[src/rtl/at45_cmd_sequencer.sv]
// AT45DBxx command sequencer: expands one host command into the opcode/address/data
// byte stream for the 9-bit SPI byte engine, including status polling after a program.
module at45_cmd_sequencer #(
    parameter int POLL_MAX = 4096,
    parameter int MAX_LEN  = 264
) (
    input  logic        CLK,
    input  logic        RSTn,
    input  logic        Cmd_Start,
    input  logic [1:0]  Cmd_Op,
    input  logic [23:0] Cmd_Addr,
    input  logic [8:0]  Cmd_Len,
    output logic        Busy,
    output logic        Cmd_Done,
    output logic        Cmd_Err,
    output logic [7:0]  Rd_Data,
    output logic        Rd_Valid,
    output logic        Wr_Req,
    input  logic [7:0]  Wr_Data,
    output logic        SPI_Start_Sig,
    output logic [8:0]  SPI_Data,
    input  logic        SPI_Done_Sig,
    input  logic [7:0]  SPI_Rdata
);
    localparam logic [1:0]  OP_STATUS = 2'b00;
    localparam logic [1:0]  OP_READ   = 2'b01;
    localparam logic [1:0]  OP_PROG   = 2'b10;
    localparam logic [8:0]  LEN_MAX   = 9'(MAX_LEN);
    localparam logic [12:0] POLL_LAST = 13'(POLL_MAX - 1);

    typedef enum logic [3:0] {
        IDLE, CHECK, LOAD, XFER, GAP, WFETCH, POLL, DONE, ERR
    } state_t;

    typedef enum logic [2:0] {
        PH_OPCODE, PH_ADDR, PH_DATA, PH_STAT_OP, PH_STAT_RD
    } phase_t;

    state_t      state_reg, state_next;
    phase_t      phase_reg;
    logic [1:0]  op_reg;
    logic [23:0] addr_reg;
    logic [8:0]  len_reg;
    logic [8:0]  byte_cnt_reg;
    logic [12:0] poll_cnt_reg;
    logic [1:0]  addr_idx_reg;
    logic        start_reg;
    logic [8:0]  spi_data_reg;
    logic [7:0]  rd_data_reg;
    logic        rd_valid_reg;

    logic        is_prog;
    logic        cmd_illegal;
    logic        last_byte;
    logic        poll_ready;
    logic [7:0]  addr_byte;
    logic [8:0]  load_word;

    assign is_prog     = (op_reg == OP_PROG);
    assign cmd_illegal = (op_reg == 2'b11) ||
                         ((op_reg != OP_STATUS) && ((len_reg == 9'd0) || (len_reg > LEN_MAX)));
    assign last_byte   = (byte_cnt_reg == (len_reg - 9'd1));
    assign poll_ready  = SPI_Rdata[7];

    always_comb begin
        case (addr_idx_reg)
            2'd0:    addr_byte = addr_reg[23:16];
            2'd1:    addr_byte = addr_reg[15:8];
            default: addr_byte = addr_reg[7:0];
        endcase
    end

    // Word presented in LOAD; program data words are placed by WFETCH instead.
    always_comb begin
        load_word = {last_byte, 8'hFF};
        case (phase_reg)
            PH_OPCODE:  load_word = is_prog ? 9'h082 : 9'h003;
            PH_ADDR:    load_word = {1'b0, addr_byte};
            PH_STAT_OP: load_word = 9'h0D7;
            PH_STAT_RD: load_word = 9'h1FF;
            default:    ;
        endcase
    end

    always_ff @(posedge CLK or negedge RSTn) begin
        if (!RSTn) begin
            state_reg <= IDLE;
        end else begin
            state_reg <= state_next;
        end
    end

    always_comb begin
        state_next = state_reg;
        case (state_reg)
            IDLE:   if (Cmd_Start) state_next = CHECK;
            CHECK:  state_next = cmd_illegal ? ERR : LOAD;
            LOAD:   state_next = XFER;
            XFER: begin
                if (SPI_Done_Sig) begin
                    state_next = GAP;
                    case (phase_reg)
                        PH_DATA: begin
                            if (last_byte) state_next = is_prog ? POLL : DONE;
                        end
                        PH_STAT_RD: begin
                            if (!is_prog || poll_ready)        state_next = DONE;
                            else if (poll_cnt_reg == POLL_LAST) state_next = ERR;
                            else                                state_next = POLL;
                        end
                        default: ;
                    endcase
                end
            end
            GAP:    state_next = ((phase_reg == PH_DATA) && is_prog) ? WFETCH : LOAD;
            WFETCH: state_next = LOAD;
            POLL:   state_next = LOAD;
            DONE:   state_next = IDLE;
            ERR:    state_next = IDLE;
            default: state_next = IDLE;
        endcase
    end

    always_ff @(posedge CLK or negedge RSTn) begin
        if (!RSTn) begin
            phase_reg    <= PH_OPCODE;
            op_reg       <= 2'b00;
            addr_reg     <= 24'h0;
            len_reg      <= 9'd0;
            byte_cnt_reg <= 9'd0;
            poll_cnt_reg <= 13'd0;
            addr_idx_reg <= 2'd0;
            start_reg    <= 1'b0;
            spi_data_reg <= 9'h000;
            rd_data_reg  <= 8'h00;
            rd_valid_reg <= 1'b0;
        end else begin
            rd_valid_reg <= 1'b0;
            case (state_reg)
                IDLE: begin
                    // Command fields are captured with the request so the host may change them afterwards.
                    if (Cmd_Start) begin
                        op_reg   <= Cmd_Op;
                        addr_reg <= Cmd_Addr;
                        len_reg  <= Cmd_Len;
                    end
                end
                CHECK: begin
                    byte_cnt_reg <= 9'd0;
                    poll_cnt_reg <= 13'd0;
                    addr_idx_reg <= 2'd0;
                    phase_reg    <= (op_reg == OP_STATUS) ? PH_STAT_OP : PH_OPCODE;
                end
                LOAD: begin
                    if (!((phase_reg == PH_DATA) && is_prog)) spi_data_reg <= load_word;
                    start_reg <= 1'b1;
                end
                // Raising Start here keeps Wr_Req-to-Start at two cycles.
                WFETCH: begin
                    spi_data_reg <= {last_byte, Wr_Data};
                    start_reg    <= 1'b1;
                end
                XFER: begin
                    if (SPI_Done_Sig) begin
                        start_reg <= 1'b0;
                        case (phase_reg)
                            PH_OPCODE: phase_reg <= PH_ADDR;
                            PH_ADDR: begin
                                addr_idx_reg <= addr_idx_reg + 2'd1;
                                if (addr_idx_reg == 2'd2) phase_reg <= PH_DATA;
                            end
                            PH_DATA: begin
                                byte_cnt_reg <= byte_cnt_reg + 9'd1;
                                if (op_reg == OP_READ) begin
                                    rd_data_reg  <= SPI_Rdata;
                                    rd_valid_reg <= 1'b1;
                                end
                                if (last_byte) phase_reg <= PH_STAT_OP;
                            end
                            PH_STAT_OP: phase_reg <= PH_STAT_RD;
                            PH_STAT_RD: begin
                                phase_reg <= PH_STAT_OP;
                                if (!is_prog) begin
                                    rd_data_reg  <= SPI_Rdata;
                                    rd_valid_reg <= 1'b1;
                                end else if (!poll_ready) begin
                                    poll_cnt_reg <= poll_cnt_reg + 13'd1;
                                end
                            end
                            default: ;
                        endcase
                    end
                end
                default: ;
            endcase
        end
    end

    assign Busy          = (state_reg != IDLE);
    assign Cmd_Done      = (state_reg == DONE);
    assign Cmd_Err       = (state_reg == ERR);
    assign Wr_Req        = (state_reg == GAP) && (phase_reg == PH_DATA) && is_prog;
    assign Rd_Data       = rd_data_reg;
    assign Rd_Valid      = rd_valid_reg;
    assign SPI_Start_Sig = start_reg;
    assign SPI_Data      = spi_data_reg;

endmodule
[config.mk]
export PLATFORM = asap7
export DESIGN_NAME = at45_cmd_sequencer
export DESIGN_NICKNAME = d
export VERILOG_FILES = /design/src/rtl/at45_cmd_sequencer.sv
export SDC_FILE = /design/constraint.sdc
export NUM_CORES = 1
export LEC_CHECK = 0
export BUFFER_PORTS_ARGS = -buffer_cell BUFx2_ASAP7_75t_R
export CAP_MARGIN = 20
export CORE_MARGIN = 1.5
export CORE_UTILIZATION = 40
export CORNER = BC
export CTS_CLUSTER_DIAMETER = 40
export DETAILED_ROUTE_END_ITERATION = 10
export SYNTH_ARGS = -nofsm -noshare
export SYNTH_HDL_FRONTEND = slang
export SYNTH_SLANG_ARGS = --single-unit
[constraint.sdc]
# times in ps, capacitances in fF
create_clock -name CLK -period 560 [get_ports CLK]
set_input_delay 28 -clock CLK [delete_from_list [all_inputs] [get_ports CLK]]
set_output_delay 28 -clock CLK [all_outputs]
set_load 2 [all_outputs]
======== Word level (Yosys, flattened, before mapping) ========
Index checks and enable logic that the tools add are counted.
operators by class
  $add $sub $neg .......................... 4
  magnitude comparators ................... 1
  eq/ne operators ......................... 32
  multiplexer cells ....................... 42
  reduce and logical (&&, ||, !) cells .... 30
operators by type and width
  operator                 number
  $mux W13                 4
  $pmux W9 S2              2
  $pmux W9 S4              1
  $pmux W8 S2              2
  $mux W9                  3
  $pmux W13 S2             1
  $mux W8                  3
  $pmux W4 S6              1
  $mux W4                  5
  $eq A4 B3 Y1 const B     4
  $ne A2 B2 Y1 const B     8
  $pmux W3 S5              1
  $reduce_and A5 Y1        3
  $add A13 B1 Y13 const B  1
  $eq A13 B12 Y1 const B   1
  $mux W3                  4
  $reduce_bool A2 Y1       5
  $add A9 B1 Y9 const B    1
  $eq A9 B9 Y1             1
  $gt A9 B9 Y1 const B     1
  $logic_not A9 Y1         1
  $sub A9 B1 Y9 const B    1
  $eq A4 B2 Y1 const B     2
  $mux W2                  4
  other kinds (26)         49
word-level totals
  bits in registers ....................... 85
  input port bits ......................... 55
  output and inout port bits .............. 23
  word-level logic and storage cells ...... 121

======== Longest topological paths before layout ========
Gate-level depths: netlist of run 1.
  word-level depth ........................ 7
  gate-level depth with buffers ........... 9
  gate-level depth less buffers ........... 6

======== Worst setup path before layout of run 1 ========
No wires, ideal clock.
  path type ............................... register to register
  start ................................... reg len_reg[1]
  end ..................................... reg phase_reg[1]
  library setup time ...................... 6.0 ps
  data arrival time ....................... 225.6 ps
  required time ........................... 554.0 ps
  slack ................................... 328.4 ps
  cell stages (with the launch flop) ...... 9
  buffers on the path ..................... 2
  clock period less this slack ............ 231.6 ps
  cell sequence ........................... DFFASRHQNx1 > BUFx2 > AND5x1 > XNOR2x2 > AND3x1 > OA211x2 > BUFx2 > OA211x2 > OR4x1
between the ends
  cells in the longest elaborated chain, start to end .. 4
ends and longest elaborated chain
  element                             line  text
  from (decl)                         43    logic [8:0] len_reg;
  from (signal assigned)              145   len_reg <= Cmd_Len;
  $sub A9 B1 Y9                       62    assign last_byte = (byte_cnt_reg == (len_reg - 9'd1));
  $eq A9 B9 Y1                        62
  $ne A3 B3 Y1 (no source line)       -
  $reduce_and A5 Y1 (no source line)  -
  to (signal assigned)                152   phase_reg <= (op_reg == OP_STATUS) ? PH_STAT_OP : PH_OPCODE;
  to (decl)                           40    phase_t phase_reg;
Every way passes these cells.
A chain may end at the register's enable or synchronous reset.

======== Final worst setup path of run 1 ========
  start ................................... reg state_reg[1]
  end ..................................... reg poll_cnt_reg[10]
between the ends
  cells in the longest elaborated chain, start to end .. 3
  elaborated cells on any way between the ends .. 9
  classes of those cells .................. eq/ne: 6; mux: 1; reduce/logical: 2
ends and longest elaborated chain
  element                                                                     line  text
  from (decl)                                                                 39    state_t state_reg, state_next;
  from (signal assigned)                                                      89    state_reg <= state_next;
  $eq A4 B2 Y1 / $eq A4 B1 Y1 (equally long branches)                         139   case (state_reg)
  $ne A2 B2 Y1 (no source line) / $reduce_bool A2 Y1 (equally long branches)  -
  $reduce_and A5 Y1 (no source line)                                          -
  to (signal assigned)                                                        187   poll_cnt_reg <= poll_cnt_reg + 13'd1;
  to (decl)                                                                   45    logic [12:0] poll_cnt_reg;
Several ways; a longest one is shown, not always the timed one.

==> summary.md, run 1 <==
| Metric | Value |
|---|---|
| Status | `complete, no violations` |
| CP Launch Type | `flip-flop` |
| Pre-antenna DRT Iters | `4` |
| Post-CTS Setup Inserts | `0` |
| Warnings, synthesis | `1` |
| Worst flop-to-flop path endpoint | `poll_cnt_reg[10]` |
| Vert. Die Dim | `16.5 µm` |
| Hold Path Origin | `Wr_Data[2]` |
| Post-placement cell area | `82.7 µm²` |
| Commonest non-fill, non-tap cells in the layout | `BUFx2 (171), DFFASRHQNx1 (85), TIEHIx1 (85), AO21x1 (73), NOR2x1 (55)` |
| P&R area growth vs syn | `25.5%` |
| Initial core utilization | `41.0%` |
| Share of the cycle needed by the critical path after routing | `57.6%` |
| RSZ-0062 raised after global routing | `false` |
| Hold path cells | `3` |
| Fin util | `51.5%` |
| Die X | `16.5 µm` |
| Setup CP Type | `reg2reg` |
| Wl on M2 | `629 µm` |
| Worst-Margin Slew | `227 ps` |
| DR WL/cell | `1.80 µm` |
| Detail Placement HPWL | `1.12 mm` |
| WP data required | `596 ps` |
| Pwr per Cell Area | `14,100 nW/µm²` |
| Mapped Avg Cell Area | `0.138 µm²` |
| Post-Synthesis Cell Area | `73.0 µm²` |
| Worst-path maximum fanout | `24` |
| Register-to-register setup slack | `238 ps` |
| Pleak | `0.0443 µW` |
| Fin nets | `817` |
| IO Count | `78` |
| Final hold slack | `4.40 ps` |
| Fraction of registers with async set/reset | `100%` |
| Total track usage | `6.98%` |
| Drt drc | `0` |
| M4 Wirelength | `112 µm` |
| Buffers on Ports | `77` |
| Synth cell types | `35` |
| TritonCTS Buffers | `9` |
| Die area | `273 µm²` |
| Tmin final | `322 ps` |
| Most common cell after layout, fill and taps aside | `BUFx2` |
| Worst-case reg-to-reg path depth | `6` |
| Total wire length | `1.56 mm` |
| Starting DRT DRC Count | `196` |
| Reg clk slew, reported paths | `22 ps` |
| Row cnt | `49` |
| Number of antenna diodes | `0` |
| Number of global-route vias before repair | `5,376` |
| H-tree levels | `3` |
| Largest net degree at the start of global routing | `71` |
| Final Instance Area | `91.6 µm²` |
| Final Setup Violations | `0` |
| Worst Setup SP | `state_reg[1]` |
| GR Overflow Total | `0` |
| Mapped Cells | `529` |
| Worst Hold Class | `in2reg` |
| Final Skew | `4.08 ps` |
| RD Place Congestion | `0.545` |
| Post-DRT Antenna Nets | `0` |
| Total power draw | `1290 µW` |
| CTS sink count | `85` |
| Vias per cell | `6.56` |
| Worst Setup End Kind | `flip-flop` |
| Post-route setup TNS | `0 ps` |
| Core ar. | `178 µm²` |
| Clock latency on the worst-skew pair | `50 ps` |
| Reg-to-reg startpoint | `state_reg[1]` |
| Via count | `5,677` |
| Routed wire length on M3 | `747 µm` |
| Top cells by area, synth | `DFFASRHQNx1 (44%), AO21x1 (8.7%), NOR2x1 (6.6%)` |
| CTS tree | `built` |
| WP data arrival | `359 ps` |
| Hold EP | `SPI_Data[2]` |
| Main synth FF type | `DFFASRHQNx1` |
| Root buffer cell | `BUFx4` |
| Max-cap violations | `0` |
| Max reg flops | `24` |
| First-pass GRT wire length | `2.50 mm` |
| Yosys reg bits | `85` |
| Max Slew Vio Count | `0` |
| Share of the synthesized area in the top cell type | `44.1%` |
| Share of cells above drive strength 1 | `36.8%` |
| Sequential fraction of the synthesis area | `44.1%` |
| Final Hold Viols | `0` |
| Area leader, netlist | `DFFASRHQNx1` |
| Relative slew slack | `28.9%` |
| Maximum buffer depth of the clock tree | `2` |
| Peak VDD IR | `0.00335 V` |
| FMAX | `3.10 GHz` |
## cell type report
type,instances,area [µm²]
inverter,52,2.27
clock buffer,9,0.919
tie,85,3.72
timing repair buffer,173,12.6
fill,947,86.3
multi-input combinational,356,35.8
clock inverter,7,1.11
sequential,85,32.2
tap,98,2.86
## per-layer routing
| metal | part of all wire (%) | global-route usage (%) | vias up |
|---|---|---|---|
| M1 | - | - | 2207 |
| M2 | 40 | 16.2 | 3113 |
| M3 | 48 | 13.8 | 289 |
| M4 | 7.2 | 1.96 | 68 |
| M5 | 4.4 | 2.16 | 0 |
| M6 | 0 | 0 | 0 |
| M7 | 0 | 0 | - |
## where the power goes
group	leakage [µW]	switching, µW	total [µW]	internal, µW
Clock	0.00122	92.1	141	48.5
Sequential	0.00957	123	461	338
Combinational	0.0335	325	690	366
Total	0.0443	539	1290	753
## what timing repair did
item / CTS / global route
resized for setup: 0 / 0
hold buffers: 88 / 6
endpoints found under the hold margin: 54 / 6
## metrics by stage
step	setup slack, ps	cells
2_1_floorplan	328	613
5_1_grt	226	865
6_report	238	865
3_5_place_dp	242	755
4_1_cts	239	859
3_3_place_gp	247	755
## synth_stat cells, types with 2 or more instances
cell type / n
AND2x2: 19
AND3x1: 19
AND4x1: 13
AND5x1: 4
AO21x1: 73
AO221x1: 2
AO222x2: 2
AO22x1: 2
AOI211x1: 4
AOI21x1: 7
BUFx2: 33
DFFASRHQNx1: 85
INVx1: 52
NAND2x1: 20
NOR2x1: 55
OA211x2: 17
OA21x2: 25
OA33x2: 2
OAI21x1: 22
OR2x2: 10
OR3x1: 22
OR4x1: 12
OR5x1: 5
XNOR2x2: 6
XOR2x2: 8
## logic make-up (layout without fill, tap and decap cells)
| logic type | Yosys count | after routing | share of synthesized area (%) |
|---|---|---|---|
| AOI/OAI and AO/OA | 159 | 159 | 22.9 |
| xor gates and xnor gates | 14 | 14 | 3.08 |
| adders and majority gates | 1 | 1 | 0.180 |
| buffers and inverters | 87 | 241 | 6.73 |
| DFF | 85 | 85 | 44.1 |
| other | 1 | 85 | 0.0599 |
| and+or+nand+nor | 182 | 182 | 22.9 |
## worst max-delay path: stages, from the launching register on
cell and delay [ps]:
DFFASRHQNx1 63, INVx1 26, AND4x1 63, AO21x1 65
OR5x1 42, XOR2x2 26, AND2x2 14
## worst max-delay path by stage
stage,end,cells past startpoint
floorplan,phase_reg[1],8
global placement,poll_cnt_reg[10],6
detailed placement,poll_cnt_reg[10],6
CTS,poll_cnt_reg[10],6
global route,poll_cnt_reg[10],6
finish,poll_cnt_reg[10],6
(Power assumes the default switching activity.)
==> run 2: changes to the inputs <==
- clock period: 560 -> 320 ps (I/O delays scaled with it)
==> run 2 against run 1 <==
Against the previous run: via count is 4.2% higher; highest routed layer unchanged; combinational power grew 93%; the flow now finishes with violations (negative hold slack); clock power increased by 80%; critical path type unchanged; count of clock-buffer cells in the layout grew 3; non-clock buffer count increased by 48; critical path depth unchanged; hold slack lost 4.7 ps; largest power group unchanged; die area did not move; register-to-register slack worse by 190 ps.
==> summary.md, run 2 (synthesis gave the netlist of run 1 again) <==
| Metric | Value |
|---|---|
| First-pass GRT wire length | `2.63 mm (was 2.50 mm)` |
| Commonest non-fill, non-tap cells in the layout | `BUFx2 (214), DFFASRHQNx1 (85), TIEHIx1 (85), AO21x1 (73), NOR2x1 (55) (was BUFx2 (171), DFFASRHQNx1 (85), TIEHIx1 (85), AO21x1 (73), NOR2x1 (55))` |
| M4 Wirelength | `102 µm (was 112 µm)` |
| Top sig layer | `M5 (unchanged)` |
| Drt drc | `0 (unchanged)` |
| Placed cells | `762 (was 755)` |
| Post-route setup TNS | `0 ps (unchanged)` |
| Share of cells above drive strength 1 | `40.5% (was 36.8%)` |
| Non-Filler Instances | `913 (was 865)` |
| Pre-antenna DRT Iters | `4 (unchanged)` |
| Reg clk slew, reported paths | `20 ps (was 22 ps)` |
| Maximum buffer depth of the clock tree | `2 (unchanged)` |
| Fin nets | `865 (was 817)` |
| Number of global-route vias before repair | `5,584 (was 5,376)` |
| Pwr per Cell Area | `25,000 nW/µm² (was 14,100 nW/µm²)` |
| TritonCTS Buffers | `9 (unchanged)` |
| Share of the cycle needed by the critical path after routing | `84.2% (was 57.6%)` |
| Max-cap violations | `0 (unchanged)` |
| RSZ-0062 raised after global routing | `false (unchanged)` |
| # fillers | `966 (was 947)` |
| Worst path bufs/invs | `1 (unchanged)` |
| H-tree levels | `3 (unchanged)` |
| WP data required | `364 ps (was 596 ps)` |
| Starting DRT DRC Count | `217 (was 196)` |
| CP Launch Type | `flip-flop (unchanged)` |
| Setup CP Type | `reg2reg (unchanged)` |
| P&R area growth vs syn | `30.1% (was 25.5%)` |
| Buffers on Ports | `77 (unchanged)` |
| Tmin final | `270 ps (was 322 ps)` |
| Final Hold Viols | `1 (was 0)` |
| Max Slew Vio Count | `0 (unchanged)` |
| Initial core utilization | `41.0% (unchanged)` |
| Worst-path cell chain | `INVx1 > OR4x1 > AO221x1 > AND2x2 > OA211x2 > OR4x1 (was INVx1 > AND4x1 > AO21x1 > OR5x1 > XOR2x2 > AND2x2)` |
| Worst-path maximum fanout | `12 (was 24)` |
| Reg-to-reg startpoint | `state_reg[2] (was state_reg[1])` |
| Wl on M2 | `665 µm (was 629 µm)` |
| Total wire length | `1.62 mm (was 1.56 mm)` |
| Routed wire length on M3 | `779 µm (was 747 µm)` |
| Final hold slack | `-0.295 ps (was 4.40 ps)` |
| Row cnt | `49 (unchanged)` |
| Final Instance Area | `94.9 µm² (was 91.6 µm²)` |
| FMAX | `3.71 GHz (was 3.10 GHz)` |
| CTS tree | `built (unchanged)` |
| Post-DRT Antenna Nets | `0 (unchanged)` |
| Critical path's slowest cell | `DFFASRHQNx1 (was AO21x1)` |
| Vert. Die Dim | `16.5 µm (unchanged)` |
| Worst-Margin Slew | `191 ps (was 227 ps)` |
| Clock latency on the worst-skew pair | `50 ps (about the same)` |
| Die X | `16.5 µm (unchanged)` |
| GR Overflow Total | `0 (unchanged)` |
| Total power draw | `2370 µW (was 1290 µW)` |
| Cts repair resizes | `0 (unchanged)` |
| Most common cell after layout, fill and taps aside | `BUFx2 (unchanged)` |
| Core ar. | `178 µm² (unchanged)` |
| Vias per cell | `6.48 (was 6.56)` |
| Worst Setup SP | `state_reg[2] (was state_reg[1])` |
| Post-placement cell area | `83.4 µm² (was 82.7 µm²)` |
| Via count | `5,914 (was 5,677)` |
| Failing checks | `negative hold slack` |
| Largest net degree at the start of global routing | `50 (was 71)` |
| Root buffer cell | `BUFx4 (unchanged)` |
| Worst Hold Class | `in2async (was in2reg)` |
| Peak VDD IR | `0.00570 V (was 0.00335 V)` |
| Worst Setup End Kind | `flip-flop (unchanged)` |
| Max reg flops | `24 (unchanged)` |
| Die area | `273 µm² (unchanged)` |
| Number of antenna diodes | `0 (unchanged)` |
| Total track usage | `7.37% (was 6.98%)` |
| Detail Placement HPWL | `1.14 mm (was 1.12 mm)` |
| RD Place Congestion | `0.561 (was 0.545)` |
| Relative slew slack | `40.4% (was 28.9%)` |
| DR WL/cell | `1.77 µm (was 1.80 µm)` |
| Crit path largest cell delay | `73 ps (was 65 ps)` |
| Status | `finished, violations left (was complete, no violations)` |
| Final Setup Violations | `0 (unchanged)` |
| WP data arrival | `314 ps (was 359 ps)` |
| Final Skew | `4.78 ps (was 4.08 ps)` |
| Pleak | `0.0471 µW (was 0.0443 µW)` |
| IO Count | `78 (unchanged)` |
| Most frequent cell on the critical path | `OR4x1` |
| CP top delay family | `simple AND/OR/NAND/NOR gates (unchanged)` |
| CTS sink count | `85 (unchanged)` |
-- run 2: cell types whose count changed in the layout (fill, tap and decap cells not counted), sizes merged --
cell	change
CKINVDC	-2
INV	-1
BUF	+51
-- run 2: worst register-to-register path: cells and delay by family (launching register included) --
| kind | cells | stage delay [ps] |
|---|---|---|
| AND/OR/NAND/NOR | 3 | 102 |
| flip-flops | 1 | 73 |
| AO/OA/AOI/OAI | 2 | 64 |
| buffers and inverters | 1 | 29 |
-- run 2: repair_timing --
action,4_1_cts,5_1_grt
setup buffers,0,0
hold endpoints to repair,58,4
hold buffers,131,4
-- run 2: where the power goes --
part | internal [µW] | switching (µW) | total [µW]
registers | 592 | 192 | 785
logic | 711 | 619 | 1330
clock network | 106 | 149 | 254
total | 1410 | 960 | 2370
-- run 2: layer usage --
metal,global-route usage [%],vias up
M1,-,2303
M2,17.5,3313
M3,14.2,239
M4,1.71,59
M5,2.72,0
M6,0,0
M7,0,-
-- run 2: cell type report --
cell class	count	area (µm²)	area share, %
Clock buffer	12	1.30	1.37
Clock inverter	4	0.379	0.399
Tap cell	98	2.86	3.01
Sequential cell	85	32.2	33.9
Multi-Input combinational cell	356	35.8	37.7
Timing Repair Buffer	221	16.4	17.2
Inverter	52	2.27	2.40
Tie cell	85	3.72	3.92
-- run 2: stage by stage --
| stage | worst slack (ps) | utilization [%] |
|---|---|---|
| after CTS | 53.8 | 53.2 |
| after global placement | 63.6 | 46.9 |
| final | 50.4 | 53.4 |
| after floorplan | 88.4 | - |
| after global routing | 44.6 | 53.4 |
| after detailed placement | 55.7 | 46.9 |
-- run 2: path summary, 6_finish.rpt --
| path | end | depth (start not counted) | slack, ps |
|---|---|---|---|
| max | phase_reg[1] | 6 | 50 |
| min | SPI_Data[6] | 2 | -0.3 |
| max reg2reg | phase_reg[1] | 6 | 50 |
| min reg2reg | SPI_Start_Sig | 1 | 38 |
| max in group asynchronous | byte_cnt_reg[0] | 3 | 235 |
| min in group CLK | addr_reg[7] | 4 | 2 |
==> run 3: changes to the inputs <==
- clock period: 320 -> 260 ps (I/O delays scaled with it)
==> run 3 against run 2 <==
Against the previous run: the run now ends clean; global-route usage increased by 0.14 points; first-iteration DRC count decreased by 28%; via count increased by 1.6%.
==> summary.md, run 3 (synthesis gave the netlist of run 1 again) <==
| Metric | Value |
|---|---|
| Buffers on Ports | `77 (unchanged)` |
| Final Setup Violations | `0 (unchanged)` |
| Hold Path Origin | `Wr_Data[4]` |
| Final Hold Viols | `0 (was 1)` |
| Largest net degree at the start of global routing | `43 (was 50)` |
| Worst Hold Class | `in2reg (was in2async)` |
| Starting DRT DRC Count | `157 (was 217)` |
| CTS tree | `built (unchanged)` |
| Critical path's slowest cell | `DFFASRHQNx1 (unchanged)` |
| Detail Placement HPWL | `1.17 mm (was 1.14 mm)` |
| CTS sink count | `85 (unchanged)` |
| Max reg flops | `24 (unchanged)` |
| Max Slew Vio Count | `0 (unchanged)` |
| Die area | `273 µm² (unchanged)` |
| Number of global-route vias before repair | `5,799 (was 5,584)` |
| Via count | `6,010 (was 5,914)` |
| Placed cells | `774 (was 762)` |
| Worst path bufs/invs | `3 (was 1)` |
| Total track usage | `7.52% (was 7.37%)` |
| Max-cap violations | `0 (unchanged)` |
| Worst-Margin Slew | `93.8 ps (was 191 ps)` |
| Non-Filler Instances | `940 (was 913)` |
| Worst-case reg-to-reg path depth | `7 (was 6)` |
| TritonCTS Buffers | `9 (unchanged)` |
| Post-DRT Antenna Nets | `0 (unchanged)` |
| Cts repair resizes | `0 (unchanged)` |
| Tmin final | `250 ps (was 270 ps)` |
| RD Place Congestion | `0.581 (was 0.561)` |
| Post-route setup TNS | `0 ps (unchanged)` |
| Worst-path maximum fanout | `23 (was 12)` |
| Share of cells above drive strength 1 | `42.4% (was 40.5%)` |
| Final Skew | `4.02 ps (was 4.78 ps)` |
| CP Launch Type | `flip-flop (unchanged)` |
| Hold path cells | `4` |
| IO Count | `78 (unchanged)` |
| CP top delay family | `flip-flops (was simple AND/OR/NAND/NOR gates)` |
| Maximum buffer depth of the clock tree | `2 (unchanged)` |
| Pre-antenna DRT Iters | `4 (unchanged)` |
| WP data arrival | `295 ps (was 314 ps)` |
| Worst Setup End Kind | `flip-flop (unchanged)` |
| Number of antenna diodes | `0 (unchanged)` |
| DR WL/cell | `1.73 µm (was 1.77 µm)` |
| Peak VDD IR | `0.00695 V (was 0.00570 V)` |
| Vert. Die Dim | `16.5 µm (unchanged)` |
| P&R area growth vs syn | `33.6% (was 30.1%)` |
| Worst flop-to-flop path endpoint | `Rd_Data[4] (was phase_reg[1])` |
| Vias per cell | `6.39 (was 6.48)` |
| Drt drc | `0 (unchanged)` |
| GR Overflow Total | `0 (unchanged)` |
| FMAX | `4.01 GHz (was 3.71 GHz)` |
| Setup CP Type | `reg2reg (unchanged)` |
| Hold EP | `SPI_Data[4]` |
| Status | `complete, no violations (was finished, violations left)` |
| Die X | `16.5 µm (unchanged)` |
| Relative slew slack | `70.7% (was 40.4%)` |
| Pleak | `0.0495 µW (was 0.0471 µW)` |
| Total wire length | `1.63 mm (was 1.62 mm)` |
| Clock latency on the worst-skew pair | `49 ps (was 50 ps)` |
| Commonest non-fill, non-tap cells in the layout | `BUFx2 (227), DFFASRHQNx1 (85), TIEHIx1 (85), AO21x1 (73), NOR2x1 (55) (was BUFx2 (214), DFFASRHQNx1 (85), TIEHIx1 (85), AO21x1 (73), NOR2x1 (55))` |
| Root buffer cell | `BUFx4 (unchanged)` |
| Reg-to-reg startpoint | `state_reg[0] (was state_reg[2])` |
| Row cnt | `49 (unchanged)` |
| Share of the cycle needed by the critical path after routing | `96.0% (was 84.2%)` |
| Most common cell after layout, fill and taps aside | `BUFx2 (unchanged)` |
| Post-CTS Setup Inserts | `0 (unchanged)` |
| Final hold slack | `2.88 ps (was -0.295 ps)` |
| H-tree levels | `3 (unchanged)` |
| Crit path largest cell delay | `67 ps (was 73 ps)` |
| Register-to-register setup slack | `10 ps (was 50 ps)` |
| Core ar. | `178 µm² (unchanged)` |
| Fin nets | `892 (was 865)` |
| Reg clk slew, reported paths | `21 ps (was 20 ps)` |
| First-pass GRT wire length | `2.67 mm (was 2.63 mm)` |
| Initial core utilization | `41.0% (unchanged)` |
| WP data required | `305 ps (was 364 ps)` |
| RSZ-0062 raised after global routing | `false (unchanged)` |
| Pwr per Cell Area | `31,500 nW/µm² (was 25,000 nW/µm²)` |
| Worst-path cell chain | `INVx1 > AND4x1 > BUFx6f > OA211x2 > NOR2x1 > AO21x1 > BUFx2 (was INVx1 > OR4x1 > AO221x1 > AND2x2 > OA211x2 > OR4x1)` |
-- run 3: cell types whose count changed in the layout (fill, tap and decap cells not counted) --
cell,delta
INVx3,-1
BUFx6f,+2
BUFx8,+3
BUFx2,+13
BUFx3,+10
-- run 3: per-stage QoR --
step / setup slack (ps) / power (µW) / cell area, µm² / utilization (%)
6_report: 10.4 / 3070 / 97.5 / 54.8
5_1_grt: 2.57 / 3180 / 97.5 / 54.8
4_1_cts: 15.3 / 3070 / 97.5 / 54.8
3_5_place_dp: 27.3 / 2520 / 84.6 / 47.5
3_3_place_gp: 29.1 / 2510 / 84.6 / 47.5
2_1_floorplan: 28.4 / 2280 / 76.7 / -
-- run 3: timing repair --
action                                  CTS  global route
hold buffers                            150             0
endpoints found under the setup margin    0             0
hold endpoints to repair                 79             0
-- run 3: routing by layer --
layer,vias up,routed length [µm],global-route usage [%]
M3,303,790,14.9
M7,-,0,0
M4,61,127,1.72
M1,2357,-,-
M2,3289,641,17.4
M5,0,71,2.67
M6,0,0,0
-- run 3: how the worst max path moves through the flow --
stage,end,slack (ps),start,cells after the start
after global placement,state_reg[1],29,poll_cnt_reg[1],6
after floorplan,phase_reg[1],28,len_reg[1],8
after global routing,Rd_Data[4],3,state_reg[1],7
after CTS,Rd_Data[5],15,state_reg[1],7
final,Rd_Data[4],10,state_reg[0],7
after detailed placement,SPI_Data[3],27,state_reg[1],6
-- run 3: report_power, final --
part           total [µW]  switching (µW)  internal (µW)
sequential            931             203            728
clock                 352             182            170
combinational        1780             822            962
total                3070            1210           1860
-- run 3: final cells by class --
cell class,instances,area [µm²]
Inverter,52,2.27
Fill cell,950,80.4
Multi-Input combinational cell,356,35.8
Tap cell,98,2.86
Clock buffer,13,1.68
Sequential cell,85,32.2
Timing Repair Buffer,248,18.6
Tie cell,85,3.72
Clock inverter,3,0.306
-- run 3: worst register-to-register path, stage by stage (launching register included) --
cell and delay (ps):
DFFASRHQNx1 67, INVx1 29, AND4x1 32, BUFx6f 22, OA211x2 49, NOR2x1 18, AO21x1 17, BUFx2 13
